**config.mk**
```make
export PLATFORM = asap7
export DESIGN_NAME = hazard_ctrl
export DESIGN_NICKNAME = d
export VERILOG_FILES = /design/src/rtl/hazard_ctrl.sv
export SDC_FILE = /design/constraint.sdc
export NUM_CORES = 1
export LEC_CHECK = 0
export ABC_CLOCK_PERIOD_IN_PS = 820
export BUFFER_PORTS_ARGS = -buffer_cell BUFx4_ASAP7_75t_R
export CAP_MARGIN = 30
export CORE_MARGIN = 2.5
export CORE_UTILIZATION = 45
export CORNER = TC
export CTS_BUF_LIST = BUFx4_ASAP7_75t_R BUFx8_ASAP7_75t_R
export CTS_CLUSTER_SIZE = 14
export DETAILED_ROUTE_END_ITERATION = 8
export GPL_ROUTABILITY_DRIVEN = 0
export GPL_TIMING_DRIVEN = 0
export PLACE_DENSITY = 0.68
export SLEW_MARGIN = 10
export SYNTH_ARGS = -nofsm -noshare
export SYNTH_HDL_FRONTEND = slang
export SYNTH_SLANG_ARGS = --single-unit
```
**constraint.sdc**
```tcl
# times in ps, capacitances in fF
create_clock -name clk -period 820 [get_ports clk]
set_input_delay 41 -clock clk [delete_from_list [all_inputs] [get_ports clk]]
set_output_delay 41 -clock clk [all_outputs]
set_load 5 [all_outputs]
```
**src/rtl/hazard_ctrl.sv**
```systemverilog
// rtl/hazard_ctrl.sv - pipeline hazard controller: load-use stall, branch flush, privileged-return drain/redirect
module hazard_ctrl #(
  parameter int unsigned DRAIN_CYCLES = 2
) (
  input  logic        clk,
  input  logic        rst,
  input  logic [4:0]  id_rs1,
  input  logic [4:0]  id_rs2,
  input  logic        id_use_rs1,
  input  logic        id_use_rs2,
  input  logic [4:0]  ex_rd,
  input  logic        ex_mem_read,
  input  logic        ex_br_taken,
  input  logic [1:0]  ex_priv_ret,
  output logic        pc_stall,
  output logic        if_id_stall,
  output logic        if_id_flush,
  output logic        id_ex_flush,
  output logic        redirect_valid,
  output logic [1:0]  redirect_sel,
  output logic [15:0] stall_cnt,
  output logic [15:0] flush_cnt
);

  // Drain counter is wide enough to hold DRAIN_CYCLES; at least one bit.
  localparam int unsigned CW = (DRAIN_CYCLES > 1) ? $clog2(DRAIN_CYCLES + 1) : 1;
  localparam logic [CW-1:0] DRAIN_LOAD = CW'(DRAIN_CYCLES);
  localparam logic [CW-1:0] DRAIN_ONE  = CW'(1);

  typedef enum logic [1:0] {
    ST_RUN      = 2'd0,
    ST_DRAIN    = 2'd1,
    ST_REDIRECT = 2'd2
  } state_e;

  state_e        state_q, state_d;
  logic [CW-1:0] drain_q, drain_d;
  logic [1:0]    sel_q, sel_d;
  logic [15:0]   stall_cnt_q, stall_cnt_d;
  logic [15:0]   flush_cnt_q, flush_cnt_d;

  logic lu;
  logic stall_inc;
  logic flush_inc;

  // Load-use hazard: EX load writes a register that the ID instruction reads; x0 never hazards.
  always_comb begin
    lu = ex_mem_read && (ex_rd != 5'd0) &&
         ((id_use_rs1 && (id_rs1 == ex_rd)) || (id_use_rs2 && (id_rs2 == ex_rd)));
  end

  // Next-state and hazard outputs; RUN outputs follow current inputs with no latency.
  always_comb begin
    state_d        = state_q;
    drain_d        = drain_q;
    sel_d          = sel_q;
    pc_stall       = 1'b0;
    if_id_stall    = 1'b0;
    if_id_flush    = 1'b0;
    id_ex_flush    = 1'b0;
    redirect_valid = 1'b0;
    redirect_sel   = 2'b00;
    stall_inc      = 1'b0;
    flush_inc      = 1'b0;

    case (state_q)
      ST_RUN: begin
        if (ex_priv_ret != 2'b00) begin
          pc_stall    = 1'b1;
          if_id_flush = 1'b1;
          id_ex_flush = 1'b1;
          sel_d       = ex_priv_ret;
          drain_d     = DRAIN_LOAD;
          state_d     = (DRAIN_CYCLES == 0) ? ST_REDIRECT : ST_DRAIN;
        end else if (ex_br_taken) begin
          // A taken branch kills the ID instruction, so any load-use stall is moot.
          if_id_flush = 1'b1;
          id_ex_flush = 1'b1;
          flush_inc   = 1'b1;
        end else if (lu) begin
          pc_stall    = 1'b1;
          if_id_stall = 1'b1;
          id_ex_flush = 1'b1;
          stall_inc   = 1'b1;
        end
      end

      ST_DRAIN: begin
        // Keep the front end empty while the return settles; new events are ignored.
        pc_stall    = 1'b1;
        if_id_flush = 1'b1;
        id_ex_flush = 1'b1;
        drain_d     = drain_q - DRAIN_ONE;
        if (drain_q <= DRAIN_ONE) begin
          state_d = ST_REDIRECT;
        end
      end

      ST_REDIRECT: begin
        redirect_valid = 1'b1;
        redirect_sel   = sel_q;
        if_id_flush    = 1'b1;
        id_ex_flush    = 1'b1;
        drain_d        = '0;
        sel_d          = 2'b00;
        state_d        = ST_RUN;
      end

      default: begin
        state_d = ST_RUN;
        drain_d = '0;
        sel_d   = 2'b00;
      end
    endcase

    // Reset silences every output regardless of inputs.
    if (rst) begin
      pc_stall       = 1'b0;
      if_id_stall    = 1'b0;
      if_id_flush    = 1'b0;
      id_ex_flush    = 1'b0;
      redirect_valid = 1'b0;
      redirect_sel   = 2'b00;
      stall_inc      = 1'b0;
      flush_inc      = 1'b0;
    end
  end

  // Saturating performance counters: stick at all-ones instead of wrapping.
  always_comb begin
    stall_cnt_d = stall_cnt_q;
    flush_cnt_d = flush_cnt_q;
    if (stall_inc && (stall_cnt_q != 16'hFFFF)) begin
      stall_cnt_d = stall_cnt_q + 16'd1;
    end
    if (flush_inc && (flush_cnt_q != 16'hFFFF)) begin
      flush_cnt_d = flush_cnt_q + 16'd1;
    end
  end

  // State, drain counter, latched return code and counters; synchronous active-high reset.
  always_ff @(posedge clk) begin
    if (rst) begin
      state_q     <= ST_RUN;
      drain_q     <= '0;
      sel_q       <= 2'b00;
      stall_cnt_q <= 16'd0;
      flush_cnt_q <= 16'd0;
    end else begin
      state_q     <= state_d;
      drain_q     <= drain_d;
      sel_q       <= sel_d;
      stall_cnt_q <= stall_cnt_d;
      flush_cnt_q <= flush_cnt_d;
    end
  end

  // Counter outputs also read zero while reset is held.
  always_comb begin
    stall_cnt = rst ? 16'd0 : stall_cnt_q;
    flush_cnt = rst ? 16'd0 : flush_cnt_q;
  end

endmodule

```
**asap7_excerpts/config.mk**
```make
# Excerpt of asap7/config.mk
# The design's config.mk overrides what is set with ?=.
export DONT_USE_CELLS          = *x1p*_ASAP7* *xp*_ASAP7*
export DONT_USE_CELLS          += SDF* ICG*
export MIN_ROUTING_LAYER       ?= M2
export MIN_CLK_ROUTING_LAYER   ?= M4
export MAX_ROUTING_LAYER       ?= M7
```
**asap7_excerpts/tech.lef**
```lef
# Excerpt of asap7/lef/asap7_tech_1x_201209.lef
LAYER M2
  TYPE ROUTING ;
  DIRECTION HORIZONTAL ;
  WIDTH 0.018 ;
  PITCH 0.045 0.036 ;
END M2
LAYER M3
  TYPE ROUTING ;
  DIRECTION VERTICAL ;
  PITCH 0.036 ;
  WIDTH 0.018 ;
END M3
LAYER M4
  TYPE ROUTING ;
  DIRECTION HORIZONTAL ;
  PITCH 0.048 ;
  WIDTH 0.024 ;
END M4
LAYER M5
  TYPE ROUTING ;
  DIRECTION VERTICAL ;
  PITCH 0.048 ;
  WIDTH 0.024 ;
END M5
LAYER M6
  TYPE ROUTING ;
  DIRECTION HORIZONTAL ;
  PITCH 0.064 ;
  WIDTH 0.032 ;
END M6
LAYER M7
  TYPE ROUTING ;
  DIRECTION VERTICAL ;
  PITCH 0.064 ;
  WIDTH 0.032 ;
  TYPE ROUTING ;
  DIRECTION VERTICAL ;
END M7
# Excerpt of asap7/lef/asap7sc7p5t_28_R_1x_220121a.lef
SITE asap7sc7p5t
  CLASS CORE ;
  SIZE 0.054 BY 0.270 ;
END asap7sc7p5t
```
**asap7_excerpts/setRC.tcl**
```tcl
# Excerpt of asap7/setRC.tcl
# kohm/um and fF/um, for estimates until the routed wires are extracted.
set_layer_rc -layer M2 -resistance 4.62311E-02 -capacitance 1.84542E-01
set_layer_rc -layer M3 -resistance 3.63251E-02 -capacitance 1.53955E-01
set_layer_rc -layer M4 -resistance 2.03083E-02 -capacitance 1.89434E-01
set_layer_rc -layer M5 -resistance 1.93005E-02 -capacitance 1.71593E-01
set_layer_rc -layer M6 -resistance 1.18619E-02 -capacitance 1.76146E-01
set_layer_rc -layer M7 -resistance 1.25311E-02 -capacitance 1.47030E-01
set_wire_rc -signal -resistance 3.23151E-02 -capacitance 1.73323E-01
set_wire_rc -clock -resistance 5.13971E-02 -capacitance 1.44549E-01
```
**asap7_excerpts/cells.lib**
```liberty
/* An excerpt, not the whole library; the values are those that the flow read. It holds, for a
   selection of cell families, the type with the most instances after synthesis of the first run. It
   also covers part of the worst setup path after layout of the first run. Some of that path's arcs
   have their delay table, with only the index points near the path's slews and loads. The other
   tables are samples, cut to their first index points. All files have the units and conditions of
   the first. Other cells, attributes and tables are omitted. */
/* asap7/lib/NLDM/asap7sc7p5t_AO_RVT_TT_nldm_211120.lib.gz */
library (asap7sc7p5t_AO_RVT_TT_nldm_211120) {
  delay_model : table_lookup;
  capacitive_load_unit (1,ff);
  leakage_power_unit : "1pW";
  time_unit : "1ps";
  voltage_unit : "1V";
  nom_temperature : 25;
  nom_voltage : 0.7;
  operating_conditions (PVT_0P7V_25C) {
    process : 1;
    temperature : 25;
    voltage : 0.7;
  }
  cell (AO21x1_ASAP7_75t_R) {
    area : 0.08748;
    leakage_power () {
      value : 121.333;
    }
    pin (Y) {
      direction : output;
      function : "(A1 * A2) + (B)";
    }
    pin (A1) {
      direction : input;
      capacitance : 0.556025;
      rise_capacitance : 0.556025;
      fall_capacitance : 0.547479;
    }
    pin (A2) {
      direction : input;
      capacitance : 0.57002;
      rise_capacitance : 0.57002;
      fall_capacitance : 0.56961;
    }
    pin (B) {
      direction : input;
      capacitance : 0.570737;
      rise_capacitance : 0.56451;
      fall_capacitance : 0.570737;
    }
  }
}
/* asap7/lib/NLDM/asap7sc7p5t_INVBUF_RVT_TT_nldm_220122.lib.gz */
library (asap7sc7p5t_INVBUF_RVT_TT_nldm_211120) {
  lu_table_template (delay_template_7x7_x1) {
    variable_1 : input_net_transition;
    variable_2 : total_output_net_capacitance;
  }
  cell (BUFx3_ASAP7_75t_R) {
    area : 0.08748;
    pin (Y) {
      direction : output;
      function : "A";
      timing () {
        related_pin : "A";
        timing_sense : positive_unate;
        timing_type : combinational;
        cell_rise (delay_template_7x7_x1) {
          index_1 ("40, 80");
          index_2 ("2.88, 5.76, 11.52, 23.04");
          values ( \
            "28.069, 32.3295, 40.228, 55.5787", \
            "35.2581, 39.5581, 47.4627, 62.842" \
          );
        }
      }
    }
    pin (A) {
      direction : input;
      capacitance : 0.62959;
      rise_capacitance : 0.62959;
      fall_capacitance : 0.629566;
    }
  }
}
/* asap7/lib/NLDM/asap7sc7p5t_OA_RVT_TT_nldm_211120.lib.gz */
library (asap7sc7p5t_OA_RVT_TT_nldm_211120) {
  lu_table_template (delay_template_7x7_x1) {
    variable_1 : input_net_transition;
    variable_2 : total_output_net_capacitance;
  }
  cell (OA211x2_ASAP7_75t_R) {
    area : 0.11664;
    pin (Y) {
      direction : output;
      function : "(A1 * B * C) + (A2 * B * C)";
      timing () {
        related_pin : "A2";
        timing_sense : positive_unate;
        timing_type : combinational;
        cell_rise (delay_template_7x7_x1) {
          index_1 ("20, 40");
          index_2 ("1.44, 2.88");
          values ( \
            "29.9906, 34.1595", \
            "35.6082, 39.7212" \
          );
        }
      }
    }
    pin (A1) {
      direction : input;
      capacitance : 0.488092;
      rise_capacitance : 0.483123;
      fall_capacitance : 0.488092;
    }
    pin (A2) {
      direction : input;
      capacitance : 0.516908;
      rise_capacitance : 0.516651;
      fall_capacitance : 0.516908;
    }
    pin (B) {
      direction : input;
      capacitance : 0.393812;
      rise_capacitance : 0.393812;
      fall_capacitance : 0.387549;
    }
    pin (C) {
      direction : input;
      capacitance : 0.404454;
      rise_capacitance : 0.404454;
      fall_capacitance : 0.395856;
    }
  }
}
/* asap7/lib/NLDM/asap7sc7p5t_SEQ_RVT_TT_nldm_220123.lib */
library (asap7sc7p5t_SEQ_RVT_TT_nldm_220123) {
  lu_table_template (delay_template_7x7) {
    variable_1 : input_net_transition;
    variable_2 : total_output_net_capacitance;
  }
  power_lut_template (passive_power_template_7x1) {
    variable_1 : input_transition_time;
  }
  cell (DFFHQNx1_ASAP7_75t_R) {
    area : 0.2916;
    leakage_power () {
      value : 229.737;
    }
    pin (QN) {
      direction : output;
      function : "IQN";
      timing () {
        related_pin : "CLK";
        timing_sense : non_unate;
        timing_type : rising_edge;
        cell_fall (delay_template_7x7) {
          index_1 ("20, 40");
          index_2 ("2.88, 5.76, 11.52");
          values ( \
            "63.9543, 76.3841, 97.0178", \
            "69.5821, 82.014, 102.663" \
          );
        }
      }
    }
    pin (CLK) {
      direction : input;
      capacitance : 0.474736;
      rise_capacitance : 0.474467;
      fall_capacitance : 0.474736;
      internal_power () {
        when : "(!D * !QN)";
        fall_power (passive_power_template_7x1) {
          index_1 ("5, 10");
          values ( \
            "0.573837, 0.570405" \
          );
        }
      }
    }
    pin (D) {
      direction : input;
      capacitance : 0.558822;
      rise_capacitance : 0.558822;
      fall_capacitance : 0.555706;
    }
    ff (IQN,IQNN) {
      clocked_on : "CLK";
      next_state : "!D";
    }
  }
}
/* asap7/lib/NLDM/asap7sc7p5t_SIMPLE_RVT_TT_nldm_211120.lib.gz */
library (asap7sc7p5t_SIMPLE_RVT_TT_nldm_211120) {
  lu_table_template (delay_template_7x7_x1) {
    variable_1 : input_net_transition;
    variable_2 : total_output_net_capacitance;
  }
  power_lut_template (power_template_7x7_x1) {
    variable_1 : input_transition_time;
    variable_2 : total_output_net_capacitance;
  }
  cell (AND3x1_ASAP7_75t_R) {
    area : 0.08748;
    leakage_power () {
      value : 100.76;
    }
    pin (Y) {
      direction : output;
      function : "(A * B * C)";
    }
    pin (A) {
      direction : input;
      capacitance : 0.589755;
      rise_capacitance : 0.589102;
      fall_capacitance : 0.589755;
    }
    pin (B) {
      direction : input;
      capacitance : 0.553015;
      rise_capacitance : 0.553015;
      fall_capacitance : 0.541101;
    }
    pin (C) {
      direction : input;
      capacitance : 0.55229;
      rise_capacitance : 0.55229;
      fall_capacitance : 0.539277;
    }
  }
  cell (NAND2x1_ASAP7_75t_R) {
    area : 0.08748;
    leakage_power () {
      value : 91.2355;
    }
    pin (Y) {
      direction : output;
      function : "(!A) + (!B)";
    }
    pin (A) {
      direction : input;
      capacitance : 0.990183;
      rise_capacitance : 0.990183;
      fall_capacitance : 0.953971;
    }
    pin (B) {
      direction : input;
      capacitance : 0.990331;
      rise_capacitance : 0.988843;
      fall_capacitance : 0.990331;
    }
  }
  cell (NAND3x1_ASAP7_75t_R) {
    area : 0.16038;
    pin (Y) {
      direction : output;
      function : "(!A) + (!B) + (!C)";
      timing () {
        related_pin : "C";
        timing_sense : negative_unate;
        timing_type : combinational;
        cell_rise (delay_template_7x7_x1) {
          index_1 ("20, 40");
          index_2 ("2.88, 5.76");
          values ( \
            "28.6298, 40.2917", \
            "36.1532, 47.869" \
          );
        }
      }
    }
    pin (A) {
      direction : input;
      capacitance : 1.29358;
      rise_capacitance : 1.29249;
      fall_capacitance : 1.29358;
    }
    pin (B) {
      direction : input;
      capacitance : 1.26033;
      rise_capacitance : 1.26033;
      fall_capacitance : 1.20717;
    }
    pin (C) {
      direction : input;
      capacitance : 1.208;
      rise_capacitance : 1.208;
      fall_capacitance : 1.14982;
    }
  }
  cell (NOR2x1_ASAP7_75t_R) {
    area : 0.08748;
    leakage_power () {
      value : 82.0628;
    }
    pin (Y) {
      direction : output;
      function : "(!A * !B)";
      internal_power () {
        related_pin : "B";
        rise_power (power_template_7x7_x1) {
          index_1 ("5, 10");
          index_2 ("0.72, 1.44");
          values ( \
            "0.228081, 0.232551", \
            "0.22085, 0.227728" \
          );
        }
      }
    }
    pin (A) {
      direction : input;
      capacitance : 1.00136;
      rise_capacitance : 0.963743;
      fall_capacitance : 1.00136;
    }
    pin (B) {
      direction : input;
      capacitance : 1.01718;
      rise_capacitance : 1.01718;
      fall_capacitance : 1.01471;
    }
  }
  cell (OR4x1_ASAP7_75t_R) {
    area : 0.10206;
    pin (Y) {
      direction : output;
      function : "(A) + (B) + (C) + (D)";
      timing () {
        related_pin : "C";
        timing_sense : positive_unate;
        timing_type : combinational;
        cell_fall (delay_template_7x7_x1) {
          index_1 ("40, 80");
          index_2 ("1.44, 2.88, 5.76, 11.52");
          values ( \
            "46.9748, 53.553, 64.5761, 84.3151", \
            "53.1594, 59.9944, 71.2785, 91.1183" \
          );
        }
      }
      timing () {
        related_pin : "D";
        timing_sense : positive_unate;
        timing_type : combinational;
        cell_fall (delay_template_7x7_x1) {
          index_1 ("40, 80, 160");
          index_2 ("1.44, 2.88, 5.76");
          values ( \
            "47.0284, 53.5922, 64.6341", \
            "52.0525, 58.8766, 70.0989", \
            "59.236, 66.3184, 77.8726" \
          );
        }
      }
    }
    pin (A) {
      direction : input;
      capacitance : 0.596175;
      rise_capacitance : 0.596175;
      fall_capacitance : 0.592498;
    }
    pin (B) {
      direction : input;
      capacitance : 0.551855;
      rise_capacitance : 0.541074;
      fall_capacitance : 0.551855;
    }
    pin (C) {
      direction : input;
      capacitance : 0.547777;
      rise_capacitance : 0.537029;
      fall_capacitance : 0.547777;
    }
    pin (D) {
      direction : input;
      capacitance : 0.567232;
      rise_capacitance : 0.554792;
      fall_capacitance : 0.567232;
    }
  }
  cell (OR5x1_ASAP7_75t_R) {
    area : 0.11664;
    pin (Y) {
      direction : output;
      function : "(A) + (B) + (C) + (D) + (E)";
      timing () {
        related_pin : "B";
        timing_sense : positive_unate;
        timing_type : combinational;
        cell_fall (delay_template_7x7_x1) {
          index_1 ("40, 80");
          index_2 ("2.88, 5.76");
          values ( \
            "59.5825, 71.4489", \
            "67.7799, 79.8665" \
          );
        }
      }
    }
    pin (A) {
      direction : input;
      capacitance : 0.516661;
      rise_capacitance : 0.516661;
      fall_capacitance : 0.515297;
    }
    pin (B) {
      direction : input;
      capacitance : 0.469667;
      rise_capacitance : 0.458156;
      fall_capacitance : 0.469667;
    }
    pin (C) {
      direction : input;
      capacitance : 0.468006;
      rise_capacitance : 0.456165;
      fall_capacitance : 0.468006;
    }
    pin (D) {
      direction : input;
      capacitance : 0.468636;
      rise_capacitance : 0.457041;
      fall_capacitance : 0.468636;
    }
    pin (E) {
      direction : input;
      capacitance : 0.505944;
      rise_capacitance : 0.493509;
      fall_capacitance : 0.505944;
    }
  }
}
```
* After elaboration in Yosys (flattened, before gate mapping)
Cells that the tools add are included.
Storage, ports and cells: bits in registers 38, input bits 23, output and inout bits 39, word-level logic and storage cells 63
Operators by class: add/subtract/negate cells 3, $lt $le $gt $ge 1, equal/unequal tests 8, muxes and demuxes 32, bitwise logic cells 1, reductions and logical operators 13
Operators with widths (count):
- adder 16 x 1 -> 16 bit, second input constant | 2
- two-way mux 16 bit | 2
- != test 16 bit, second input constant | 2
- two-way mux 1 bit | 18
- two-way mux 2 bit | 6
- case mux 2 bit (2 select lines) | 3
- == test 5 bit | 2
- logical AND 1 bit | 6
- case mux 1 bit (2 select lines) | 3
- nonzero test 5 bit | 1
- != test 2 bit, second input constant | 2
- AND reduction 2 bit | 2
- == test 2 x 1 -> 1 bit, second input constant | 1
- == test 2 bit, second input constant | 1
- <= comparator 2 x 1 -> 1 bit, second input constant | 1
- zero test 2 bit | 1
- nonzero test 2 bit | 1
- OR reduction 2 bit | 1
- subtractor 2 x 1 -> 2 bit, second input constant | 1
- logical OR 1 bit | 1
- NOT 1 bit | 1

* Depth between registers and ports, before layout
Gate-level depths: netlist of the first run.
depth in word-level cells 10, depth in mapped cells 8, gate-level depth less buffers 6

* Least setup slack after synthesis of the first run
Ideal clock, no wire load.
kind register to register, start register stall_cnt_q[1], end register stall_cnt_q[10], setup time 20.1 ps, arrival 329.8 ps, data required time 799.9 ps, slack 470.1 ps, cell stages (with the launch flop) 7, path buffers 1, period minus slack after synthesis 349.9 ps, cells stage by stage DFFHQNx1 -> OR5x1 -> OR4x1 -> OR4x1 -> NAND3x1 -> BUFx3 -> OA211x2
Between the ends: longest elaborated chain between the ends 2, elaborated cells on any way between the ends 3, those cells by class 1 x add/sub; 1 x eq/ne; 1 x reduce/logical
Ends and longest elaborated chain:
- start, declared | line 39 | logic [15:0] stall_cnt_q, stall_cnt_d;
- start signal, assigned | line 153 | stall_cnt_q <= stall_cnt_d;
- parallel branches: the longest is 2 deep, another holds adder 16 x 1 -> 16 bit
Several ways; the timed one is not identified. A chain may end at the register's enable or synchronous reset.

* Worst setup path after layout of the first run
start register stall_cnt_q[1], end register stall_cnt_q[9]
Same word-level chain as after synthesis.

* Cells and area after synthesis of the first run, for the excerpt's cell types
Instances and area:
- NOR2x1 | count 42, area of all instances 3.674 um2
- DFFHQNx1 | count 38, area of all instances 11.081 um2
- AND3x1 | count 19, area of all instances 1.662 um2
- AO21x1 | count 14, area of all instances 1.225 um2
- NAND2x1 | count 13, area of all instances 1.137 um2
- OR4x1 | count 8, area of all instances 0.816 um2
- OA211x2 | count 6, area of all instances 0.700 um2
- OR5x1 | count 5, area of all instances 0.583 um2
- NAND3x1 | count 1, area of all instances 0.160 um2
- BUFx3 | count 1, area of all instances 0.087 um2
- other types (17) | count 103, area of all instances 10.512 um2
- total | count 250, area of all instances 31.639 um2

* Cell delays on the worst setup path of the routed design of the first run
Loads are pin plus wire capacitance. Wire resistance can move a delay away from a plain table lookup.
Start of the path: kind register to register, clock arrival at the launching flip-flop 54.8 ps
Arc by arc:
- DFFHQNx1 | pins CLK -> QN, transitions rise -> fall, input wire delay 0.0 ps, slew at the input 22.5 ps, fanout 5, output load 4.54 fF, arc delay 71.7 ps
- OR5x1 | pins B -> Y, transitions fall -> fall, input wire delay 0.1 ps, slew at the input 47.8 ps, fanout 5, output load 4.36 fF, arc delay 67.0 ps
- OR4x1 | pins D -> Y, transitions fall -> fall, input wire delay 0.5 ps, slew at the input 43.8 ps, fanout 6, output load 4.66 fF, arc delay 60.4 ps
- OR4x1 | pins C -> Y, transitions fall -> fall, input wire delay 1.0 ps, slew at the input 43.6 ps, fanout 4, output load 3.67 fF, arc delay 56.8 ps
- NAND3x1 | pins C -> Y, transitions fall -> rise, input wire delay 0.8 ps, slew at the input 35.8 ps, fanout 5, output load 4.03 fF, arc delay 39.1 ps
- BUFx3 | pins A -> Y, transitions rise -> rise, input wire delay 0.1 ps, slew at the input 50.8 ps, fanout 10, output load 8.39 fF, arc delay 37.5 ps
- OA211x2 | pins A2 -> Y, transitions rise -> rise, input wire delay 0.7 ps, slew at the input 30.6 ps, fanout 1, output load 0.66 fF, arc delay 30.7 ps
End of the path: arrival 421.4 ps, data required time 864.8 ps, slack 443.4 ps

==> results of run 1 <==
worst max-delay path by stage:
| stage | from | to | slack, ps |
|---|---|---|---|
| finish | stall_cnt_q[1] | stall_cnt_q[9] | 443 |
| CTS | stall_cnt_q[1] | stall_cnt_q[10] | 446 |
| detailed placement | stall_cnt_q[1] | stall_cnt_q[10] | 444 |
| global route | stall_cnt_q[1] | stall_cnt_q[9] | 430 |
| floorplan | stall_cnt_q[1] | stall_cnt_q[10] | 470 |
| global placement | stall_cnt_q[1] | stall_cnt_q[9] | 443 |
critical path, delay by kind of cell, from the launching register on:
kind,cells,cell delay (ps)
AND/OR/NAND/NOR,4,223
flip-flops,1,72
AO/OA/AOI/OAI,1,31
buffers and inverters,1,37
state kept, by name, indices dropped and copies added, names as in the netlist:
signal / flops
state_q: 2
drain_q: 2
stall_cnt_q: 16
sel_q: 2
flush_cnt_q: 16
per-stage QoR:
stage               std cells  cell area [um^2]  utilization [%]
global route              379              40.4             60.0
floorplan                 250              31.6                -
finish                    379              40.4             60.0
detailed placement        371              39.6             58.8
CTS                       379              40.4             60.0
global placement          371              39.6             58.8
cell families (layout without fill, tap and decap cells):
family	after synthesis	after routing	synth area share (%)
flip-flops	38	38	35.0
AO/OA/AOI/OAI	43	43	14.5
buffers and inverters	24	93	5.02
AND/OR/NAND/NOR	129	129	37.4
XOR/XNOR	16	16	8.11
area by class of cell:
class	count	share of cell area, %
Clock inverter	2	0.360
Clock buffer	6	1.69
Timing Repair Buffer	61	15.4
Sequential cell	38	27.4
Buffer	13	2.74
Inverter	11	1.19
Multi-Input combinational cell	188	46.9
Tap cell	60	4.33
per-layer routing:
metal | global-route usage, % | up-vias
M5 | 1.22 | 0
M1 | - | 995
M7 | 0 | -
M2 | 9.98 | 1236
M3 | 8.31 | 123
M6 | 0 | 0
M4 | 4.15 | 27
power by group:
group	switching (mW)	internal, mW	total (mW)
logic	0.00754	0.00884	0.0164
registers	0.00112	0.0560	0.0572
clock network	0.0192	0.0160	0.0352
total	0.0278	0.0809	0.109
cells in the final DEF (no fill, tap or decap), types with 2 or more instances in the layout:
| master | instances |
|---|---|
| BUFx2_ASAP7_75t_R | 10 |
| AND2x2_ASAP7_75t_R | 11 |
| OR5x1_ASAP7_75t_R | 5 |
| NAND2x1_ASAP7_75t_R | 13 |
| BUFx6f_ASAP7_75t_R | 2 |
| OA211x2_ASAP7_75t_R | 6 |
| XNOR2x2_ASAP7_75t_R | 11 |
| NOR2x1_ASAP7_75t_R | 42 |
| AND5x1_ASAP7_75t_R | 2 |
| AOI21x1_ASAP7_75t_R | 5 |
| AND3x1_ASAP7_75t_R | 19 |
| OR4x1_ASAP7_75t_R | 8 |
| OR2x2_ASAP7_75t_R | 9 |
| DFFHQNx1_ASAP7_75t_R | 38 |
| BUFx4_ASAP7_75t_R | 66 |
| OAI21x1_ASAP7_75t_R | 8 |
| OR3x1_ASAP7_75t_R | 13 |
| OA21x2_ASAP7_75t_R | 7 |
| AND4x1_ASAP7_75t_R | 5 |
| AO21x1_ASAP7_75t_R | 14 |
| INVx1_ASAP7_75t_R | 11 |
| XOR2x2_ASAP7_75t_R | 5 |
==> results by stage, run 1 <==
Flow run:
- Max-cap violations in this run came to 0.

Synth:
- The number of warnings printed during yosys synthesis is 1.
- The synthesized design spends more area on one cell type than any other, namely DFFHQNx1_ASAP7_75t_R.
- The gate count of the mapped netlist is 250.
- The number of different library cells used by synthesis comes to 27.
- The post-synthesis average cell area is 0.127 um^2.
- The portion of the post-synthesis area used by sequential elements is 35.0%.
- The synthesized net count is 273.
- The synthesized design contains 38 register bits.
- Of all flip-flops after synthesis, the portion carrying an async set or reset was 0%.
- The area of the mapped netlist is 31.6 um^2.
- The most used flip-flop cell after synthesis is DFFHQNx1_ASAP7_75t_R.
- The area share of the largest cell type after synthesis is 35.0%.
- Sorting the synthesized cells by area gives the leading types as DFFHQNx1_ASAP7_75t_R, NOR2x1_ASAP7_75t_R, XNOR2x2_ASAP7_75t_R.
- The commonest cells after synthesis are NOR2x1_ASAP7_75t_R, DFFHQNx1_ASAP7_75t_R, AND3x1_ASAP7_75t_R, AO21x1_ASAP7_75t_R.
- The most repeated cell in the gate-level netlist after synthesis is NOR2x1_ASAP7_75t_R.

Timing:
- The actual slew at the worst max-slew pin is 59.9 ps.
- Setup violations remaining at the end of the flow were counted as 0.
- The final hold slack is 26.7 ps.
- The final critical path takes up 45.9% of the cycle.
- For this run, the top clock speed supported by timing is 2660 MHz.
- Subtracting the final worst setup slack from the clock period gives 377 ps.
- The final number of hold-violating endpoints is 0.
- For the final routed database, the setup TNS stands at 0 ps.
- The clock tree skew after final layout is 4.49 ps.
- The minimum setup slack in the final design is 443 ps.
- The final max-slew violation count came to 0.
- The tightest slew margin relative to the limit is 81.3%.
- Setup repair after global routing left no endpoint under its margin.

Die:
- The overall die height is 13.4 um.
- The die covers 179 um^2.
- The number of cell rows is 30.
- The initial cell density of the core is 47.0%.
- 62 I/O pins were placed.
- The core region is 67.4 um^2.
- The horizontal die dimension is 13.4 um.

Routing:
- The detail route stage leaves a number of antenna-violating nets equal to 0.
- The wire length on M3 is 296 um.
- The length of routed M4 wiring is 106 um.
- The iteration count of the initial detailed-routing pass is 4.
- The wire length on M2 is 278 um.
- The per-cell via count in the routed design is 6.28.
- The uppermost layer routed is M5.
- After the first detailed-routing iteration, the DRC count stood at 50.
- The number of remaining DRC errors is 0.
- Dividing the detail-routed wire length by the instance count gives 1.86 um.
- The via count of the routed design is 2381.
- For this block, the routed nets add up to 705 um of wire.

Critical path:
- STA classifies the critical path startpoint as a flop.
- The worst-path cell with the longest stage delay is DFFHQNx1_ASAP7_75t_R.
- The critical path is of the flop to flop type.
- The worst setup slack for register-to-register paths is 443 ps.
- Counting cells, the worst reg-to-reg path comes to 6.
- The critical path goes through OR5x1, OR4x1, OR4x1, NAND3x1, BUFx3, OA211x2.
- The worst endpoint required time is 865 ps.
- The destination of the worst register-to-register timing path is stall_cnt_q[9].
- The cell seen most often among critical-path stages is OR4x1_ASAP7_75t_R.
- The worst-path maximum fanout is 10.
- The startpoint identified for the worst register-to-register timing path is stall_cnt_q[1].
- STA classifies the critical path endpoint as a flop.
- The arrival time reported for the critical path endpoint is 421 ps.
- In this design, the stage delay of the slowest critical-path cell is 72 ps.

Clocking:
- The H-tree depth is 2.
- After clock tree synthesis, the repair step resized 0 gates.
- The clock reaches the later pin of the worst-skew pair after 57 ps.
- The clock-pin slew on the worst setup and hold paths is 23 ps.
- TritonCTS built the clock tree.
- The count of clock tree sinks is 38.
- Buffers inserted during clock tree synthesis total 5.
- After clock tree synthesis, the setup repair step added 0 buffers.
- The clock passes through at most 2 buffers.
- In this run the clock root is driven by a BUFx4_ASAP7_75t_R.
- The hold buffer count at CTS is 0.

Min path:
- The type of the tightest min-delay check is primary input to flop.
- In this run the most critical hold path is launched from rst.
- The number of cells traversed by the worst hold path is 3.
- The worst min-delay path endpoint is flush_cnt_q[7].

Placement:
- Before CTS, the worst setup slack after placement is 444 ps.
- Port buffering added 61 buffers.
- The HPWL after detailed placement is 568 um.

Finish:
- The antenna diode instance count is 0.
- After filler insertion, the fill cell instance count of the layout stands at 379.
- The count of nets after finishing is 341.
- Cells with a size suffix above 1 make up 41.1% of the layout.
- Across the whole layout, storage elements account for 11.1 um^2.
- The multi-input combinational cells in the finished layout cover a total of 19.0 um^2.
- The post-synthesis to final-layout area growth is 27.8%.

Power:
- The power density normalized to cell area is 2690 nW/um^2.
- For this design the static power due to leakage is 40.4 nW.
- The total power draw is 109 uW.
- Across the VDD grid, the largest voltage drop is 0.889 mV.

Outcome:
- The run finished with clean final reports.

Global route:
- The first-pass GRT wire length is 1130 um.
- The total overflow reported by the global router is 0.
- Entering global routing, the biggest net connects 13 pins.
- The total global routing track utilization is 4.80%.
- The via count of the first global-routing pass is 2287.
No activity file was read; power rests on OpenSTA's default activity.
==> run 2, diff against run 1 <==
--- a/config.mk
+++ b/config.mk
@@ -5,7 +5,7 @@
 export SDC_FILE = /design/constraint.sdc
 export NUM_CORES = 1
 export LEC_CHECK = 0
-export ABC_CLOCK_PERIOD_IN_PS = 820
+export ABC_CLOCK_PERIOD_IN_PS = 370
 export BUFFER_PORTS_ARGS = -buffer_cell BUFx4_ASAP7_75t_R
 export CAP_MARGIN = 30
 export CORE_MARGIN = 2.5
==> constraint.sdc (replaced) <==
# times in ps, capacitances in fF
create_clock -name clk -period 370 [get_ports clk]
set_input_delay 18.5 -clock clk [delete_from_list [all_inputs] [get_ports clk]]
set_output_delay 18.5 -clock clk [all_outputs]
set_load 5 [all_outputs]
==> run 2 against run 1 <==
  * Power up 120%
  * Clock-buffer cell count unchanged
  * Global-route usage about the same
  * Critical path type unchanged
==> results by stage, run 2 (synthesis results as in run 1) <==
Outcome:
- The run finished with clean final reports.

Finish:
- Relative to the synthesized area, the layout overhead comes to 30.8%.
- For this run, the number of standard cells in the final layout without fillers is 389.
- In the layout the commonest cells are BUFx4_ASAP7_75t_R, NOR2x1_ASAP7_75t_R, DFFHQNx1_ASAP7_75t_R.
- The antenna diode instance count is 0.
- The finished cells cover 41.4 um^2.
- The count of fill cells added during filler insertion is 384.
- The count of nets after finishing is 351.
- The register area is 11.1 um^2.
- In the final layout, the registers with the most flip-flops are flush_cnt_q x16, stall_cnt_q x16.
- Cells with a size suffix above 1 make up 42.9% of the layout.
- The final standard cell utilization of the core is 61.4%.
- The most common cell after layout, fill and taps aside is BUFx4_ASAP7_75t_R.
- The multi-input combinational cells in the finished layout cover a total of 19.0 um^2.

Critical path:
- STA classifies the critical path endpoint as a flop.
- STA puts the critical path data arrival time at 407 ps.
- The worst setup path category is flop to flop.
- The worst setup path is launched from a flop.
- Along the worst path, the maximum fanout reaches 6.
- In this run the critical register-to-register path is launched from stall_cnt_q[3].
- For the worst setup path, the data required time is 415 ps.
- The destination of the worst register-to-register timing path is stall_cnt_q[13].
- Measured in cells, the most critical reg-to-reg path has a length of 7.
- The worst register-to-register path has a setup slack of 9 ps.

Routing:
- The detailed router finished its first iteration with 64 violations.
- The per-cell via count in the routed design is 6.19.
- The wire length on M2 is 285 um.
- The length of routed M4 wiring is 102 um.
- The via count of the routed design is 2409.
- The iteration count of the initial detailed-routing pass is 2.
- The routed wirelength normalized by instance count is 1.83 um.
- The number of remaining DRC errors is 0.
- The count of antenna-violating nets left after detailed routing is 0.
- The wire length on M3 is 299 um.
- The total detailed-routing wirelength is 711 um.

Min path:
- The worst min-delay path endpoint is flush_cnt_q[7].
- The worst hold path passes through 3 cells.
- The type of the tightest min-delay check is primary input to flop.
- The worst hold path begins at rst.

Timing:
- The final critical-path share of the clock period is 97.6%.
- For the pin with the worst max-slew slack, the measured transition is 59.6 ps.
- Setup repair after global routing could not meet its margin everywhere.
- The final number of hold-violating endpoints is 0.
- The final hold slack is 4.16 ps.
- Setup violations remaining at the end of the flow were counted as 0.
- On the final layout, the worst clock skew is 4.45 ps.
- The final max-slew violation count is 0.
- Subtracting the final worst setup slack from the clock period gives 361 ps.
- Measured against its own limit, the worst slew margin works out to 81.4%.
- Static timing analysis puts the maximum clock frequency at 2770 MHz.

Die:
- For this configuration, the core starts out at a cell density of 47.0%.
- The number of top-level pins is 62.
- The die covers 179 um^2.
- The core region is 67.4 um^2.
- The horizontal die dimension is 13.4 um.
- The number of cell rows is 30.
- Measured along the y axis, the die boundary spans 13.4 um.

Global route:
- The total global routing track utilization is 4.81%.
- The pin count of the biggest net entering global routing is 13.
- The total overflow reported by the global router is 0.
- The via count of the first global-routing pass is 2291.
- The first-pass GRT wire length is 1130 um.

Power:
- VDD sags by at most 1.96 mV.
- The power density normalized to cell area is 5830 nW/um^2.
- In this run the static leakage power is 42.7 nW.

Clocking:
- The number of buffers created by CTS is 5.
- The cell chosen for the clock root is BUFx4_ASAP7_75t_R.
- Clock-pin slew was measured on the worst setup and hold paths at 23 ps.
- The clock latency reported for the late side of the worst-skew pair is 57 ps.
- The clock tree synthesis step divided the H-tree into 2 levels.
- For this design, the CTS-stage hold fixing added 0 buffers.
- Clock tree synthesis found a total of 38 sinks.
- The number of buffers on the longest clock path is 2.
- The TritonCTS clock tree is built.

Placement:
- The number of buffers added on ports is 61.
- In this run, placement finished with an instance count of 371.
- After detailed placement, the total cell area comes to 39.6 um^2.
- Detailed placement ended at an HPWL of 568 um.

Flow run:
- The tool flagged a number of max-cap violations equal to 0.
-- run 2: cell count changes in the layout (fill, tap and decap cells not counted), sizes merged --
cell  previous run  this run
BUF             80        90
-- run 2: worst max-delay path, stage by stage, from the launching register on --
cell                  delay [ps]
DFFHQNx1_ASAP7_75t_R          66
OR5x1_ASAP7_75t_R             66
OR4x1_ASAP7_75t_R             57
OR4x1_ASAP7_75t_R             57
NAND3x1_ASAP7_75t_R           37
BUFx3_ASAP7_75t_R             27
OR3x1_ASAP7_75t_R             16
AND3x1_ASAP7_75t_R            24
-- run 2: cell type report --
cell class	instances	share of cell area, %
tap	60	4.23
timing repair buffer	71	17.2
clock buffer	6	1.66
multi-input combinational	188	45.8
sequential	38	26.8
inverter	11	1.16
clock inverter	2	0.352
buffer	13	2.82
-- run 2: worst max path at each step --
stage              startpoint         endpoint  slack [ps]  depth (start not counted)
2_1_floorplan  stall_cnt_q[1]  stall_cnt_q[10]          20                          6
3_3_place_gp   stall_cnt_q[1]   stall_cnt_q[9]          -7                          6
3_5_place_dp   stall_cnt_q[1]  stall_cnt_q[10]          -6                          6
4_1_cts        stall_cnt_q[0]  stall_cnt_q[12]           2                          8
5_1_grt        stall_cnt_q[3]  stall_cnt_q[13]          -4                          7
6_report       stall_cnt_q[3]  stall_cnt_q[13]           9                          7
-- run 2: repair_timing --
action / CTS / global route
endpoints found under the setup margin: 3 / 11
resized for setup: 0 / 1
setup buffers: 3 / 7
pin swaps: 2 / 5
cloned: 0 / 0
-- run 2: stage by stage --
| stage | setup slack [ps] | power [mW] | setup TNS [ps] |
|---|---|---|---|
| after CTS | 2.41 | 0.243 | 0 |
| after detailed placement | -6.04 | 0.168 | -17.3 |
| after global routing | -3.93 | 0.248 | -3.93 |
| after global placement | -6.84 | 0.168 | -20.1 |
| after floorplan | 20.1 | 0.156 | 0 |
| final | 8.95 | 0.241 | 0 |
-- run 2: report_power, final --
group | total (mW) | internal [mW] | switching [mW]
combinational | 0.0364 | 0.0196 | 0.0167
sequential | 0.127 | 0.124 | 0.00248
clock | 0.0782 | 0.0355 | 0.0427
total | 0.241 | 0.179 | 0.0619
-- run 2: routing by layer --
metal  up-vias  share of wire, %  GRT usage, %
M7           -                 0             0
M6           0                 0             0
M5           0               3.2          1.22
M4          27                14          4.15
M3         117                42          8.34
M2        1250                40          9.98
M1        1015                 -             -
==> run 3, diff against run 2 <==
--- a/config.mk
+++ b/config.mk
@@ -16,6 +16,7 @@
 export DETAILED_ROUTE_END_ITERATION = 8
 export GPL_ROUTABILITY_DRIVEN = 0
 export GPL_TIMING_DRIVEN = 0
+export MAX_ROUTING_LAYER = M5
 export PLACE_DENSITY = 0.68
 export SLEW_MARGIN = 10
 export SYNTH_ARGS = -nofsm -noshare
==> run 3 against run 2 <==
  * Via count fell by 0.29%
  * Non-clock buffer count is the same
  * Sequential power is essentially flat
  * Clock-buffer cell count unchanged
  * Critical path depth stayed put
  * Clock power about the same
  * Die area unchanged
  * Utilization is the same
  * Largest power group unchanged
==> results by stage, run 3 (synthesis results as in run 1) <==
Outcome:
- The flow ran to the end, and the final reports show no timing, DRC or antenna violations.

Clocking:
- The clock latency reported for the late side of the worst-skew pair is 57 ps.
- CTS saw 38 sinks.
- The root buffer cell chosen for the clock tree is BUFx4_ASAP7_75t_R.
- In this run the number of H-tree levels came out at 2.
- The number of buffers created by CTS is 5.
- The hold buffer count at CTS is 0.
- TritonCTS built the clock tree.
- The number of buffers on the longest clock path is 2.
- The clock-pin slew on the worst setup and hold paths is 23 ps.

Critical path:
- The arrival time reported for the critical path endpoint is 407 ps.
- The type of element launching the critical path is a flop.
- In this run the worst path has a maximum fanout of 6.
- The critical path in this run is classified as flop to flop.
- The worst register-to-register path ends at stall_cnt_q[13].
- The number of cells on the worst reg-to-reg path is 7.
- The worst setup slack for register-to-register paths is 9 ps.
- The worst endpoint required time is 416 ps.
- The element type at the critical path end is a flop.
- The startpoint identified for the worst register-to-register timing path is stall_cnt_q[3].

Global route:
- The first-pass GRT wire length is 1130 um.
- Across every metal layer, demand over resource in global routing totals 6.23%.
- The pin count of the biggest net entering global routing is 13.
- The total overflow reported by the global router is 0.
- The via count of the first global-routing pass is 2297.

Finish:
- The library cell used most frequently in the layout, excluding fill and tap cells, is BUFx4_ASAP7_75t_R.
- Measured on the finished design, the core utilization comes to 61.4%.
- In the final layout, the registers with the most flip-flops are flush_cnt_q x16, stall_cnt_q x16.
- After the last flow step, the layout net total stands at 351.
- In the final layout, flip-flops and latches occupy 11.1 um^2.
- The multi-input combinational cell area is 19.0 um^2.
- The post-synthesis to final-layout area growth is 30.8%.
- The antenna diode instance count is 0.
- The count of fill cells added during filler insertion is 384.
- In the final layout, the share of cells above drive strength 1 is 42.9%.
- The cell area after layout is 41.4 um^2.
- The library cells used most frequently in the layout, excluding fill and tap cells, are BUFx4_ASAP7_75t_R, NOR2x1_ASAP7_75t_R, DFFHQNx1_ASAP7_75t_R.

Placement:
- The count of buffers added on input and output ports is 61.
- The cell area after placement is 39.6 um^2.
- Prior to clock tree synthesis, the placed netlist has a worst setup slack of -6.09 ps.
- The HPWL after detailed placement is 568 um.

Power:
- Power spread over the standard cell area amounts to 5830 nW/um^2.
- The static power due to leakage is 42.7 nW.
- The peak supply drop is 1.96 mV.
- The total power draw is 241 uW.

Timing:
- The number of setup violations in the final report is 0.
- The peak clock frequency supported by timing is 2770 MHz.
- The final max-slew violation count is 0.
- Clock skew on the completed layout was measured at 4.36 ps.
- Setup repair after global routing could not meet its margin everywhere.
- After layout, the minimum clock period comes to 361 ps.
- The final number of hold-violating endpoints is 0.
- For the pin with the worst max-slew slack, the measured transition is 60.2 ps.
- The minimum setup slack in the final design is 8.75 ps.
- The tightest slew margin relative to the limit is 81.2%.
- The final critical-path share of the clock period is 97.6%.
- The final hold slack is 4.23 ps.

Routing:
- The count of antenna-violating nets left after detailed routing is 0.
- The first routing iteration left 48 violations.
- The number of remaining DRC errors is 0.
- Detailed routing placed a total of 304 um of wire on M3.
- Dividing the detail-routed wire length by the instance count gives 1.83 um.
- Summing over every cut layer, the via total after detailed routing is 2402.
- The per-cell via count in the routed design is 6.17.
- Wire segments on M4 add up to 99 um in the final route.
- The final layout contains routed wiring with a total length of 712 um.
- The iteration count of the initial detailed-routing pass is 2.
- The wire length on M2 is 286 um.

Min path:
- The number of cells traversed by the worst hold path is 3.
- In this run the worst hold path is classified as primary input to flop.
- The worst hold path terminates at flush_cnt_q[7].
- The worst hold path begins at rst.

Flow run:
- The number of maximum-capacitance constraint violations is 0.

Die:
- In this run the core area contains 30 standard-cell rows.
- The overall die height is 13.4 um.
- The floorplan step set the die width to 13.4 um.
- The floorplan step defined a core boundary enclosing 67.4 um^2.
- For this configuration, the core starts out at a cell density of 47.0%.
- The die covers 179 um^2.
- The number of top-level pins is 62.
run 3: critical path, stage by stage, from the launching register on:
cell and delay, ps:
DFFHQNx1_ASAP7_75t_R 66, OR5x1_ASAP7_75t_R 66, OR4x1_ASAP7_75t_R 57, OR4x1_ASAP7_75t_R 57, NAND3x1_ASAP7_75t_R 37, BUFx3_ASAP7_75t_R 27, OR3x1_ASAP7_75t_R 16, AND3x1_ASAP7_75t_R 24
run 3: metrics by stage:
stage                     instances  setup TNS (ps)
after floorplan                 250               0
after global placement          371           -20.3
after detailed placement        371           -17.5
after CTS                       382               0
after global routing            389           -3.93
final                           389               0
run 3: power breakdown:
group	internal [mW]	leakage (nW)	switching (mW)
Sequential	0.124	8.35	0.00247
Combinational	0.0196	33.3	0.0167
Clock	0.0355	0.989	0.0428
Total	0.179	42.7	0.0620
run 3: per-layer routing:
layer	vias up	GRT usage [%]	share of wire, %
M3	102	8.46	43
M5	0	1.10	2.9
M2	1258	10.1	40
M7	-	-	0
M4	27	3.95	14
M1	1015	-	-
M6	0	-	0
run 3: repair_timing:
| item | 4_1_cts | 5_1_grt |
|---|---|---|
| setup endpoints to repair | 3 | 11 |
| pin swaps | 2 | 5 |
| gates resized for setup | 0 | 1 |
| setup buffers | 3 | 7 |
run 3: area by class of cell:
| class | instances | area share [%] |
|---|---|---|
| buffer | 13 | 2.82 |
| sequential | 38 | 26.8 |
| timing repair buffer | 71 | 17.2 |
| inverter | 11 | 1.16 |
| clock inverter | 2 | 0.352 |
| multi-input combinational | 188 | 45.8 |
| tap | 60 | 4.23 |
| clock buffer | 6 | 1.66 |
run 3: how the worst max path moves through the flow:
stage | startpoint | to | slack [ps] | cells past startpoint
2_1_floorplan | stall_cnt_q[1] | stall_cnt_q[10] | 20 | 6
3_3_place_gp | stall_cnt_q[1] | stall_cnt_q[9] | -7 | 6
5_1_grt | stall_cnt_q[3] | stall_cnt_q[13] | -4 | 7
4_1_cts | stall_cnt_q[0] | stall_cnt_q[12] | 2 | 8
3_5_place_dp | stall_cnt_q[1] | stall_cnt_q[10] | -6 | 6
6_report | stall_cnt_q[3] | stall_cnt_q[13] | 9 | 7
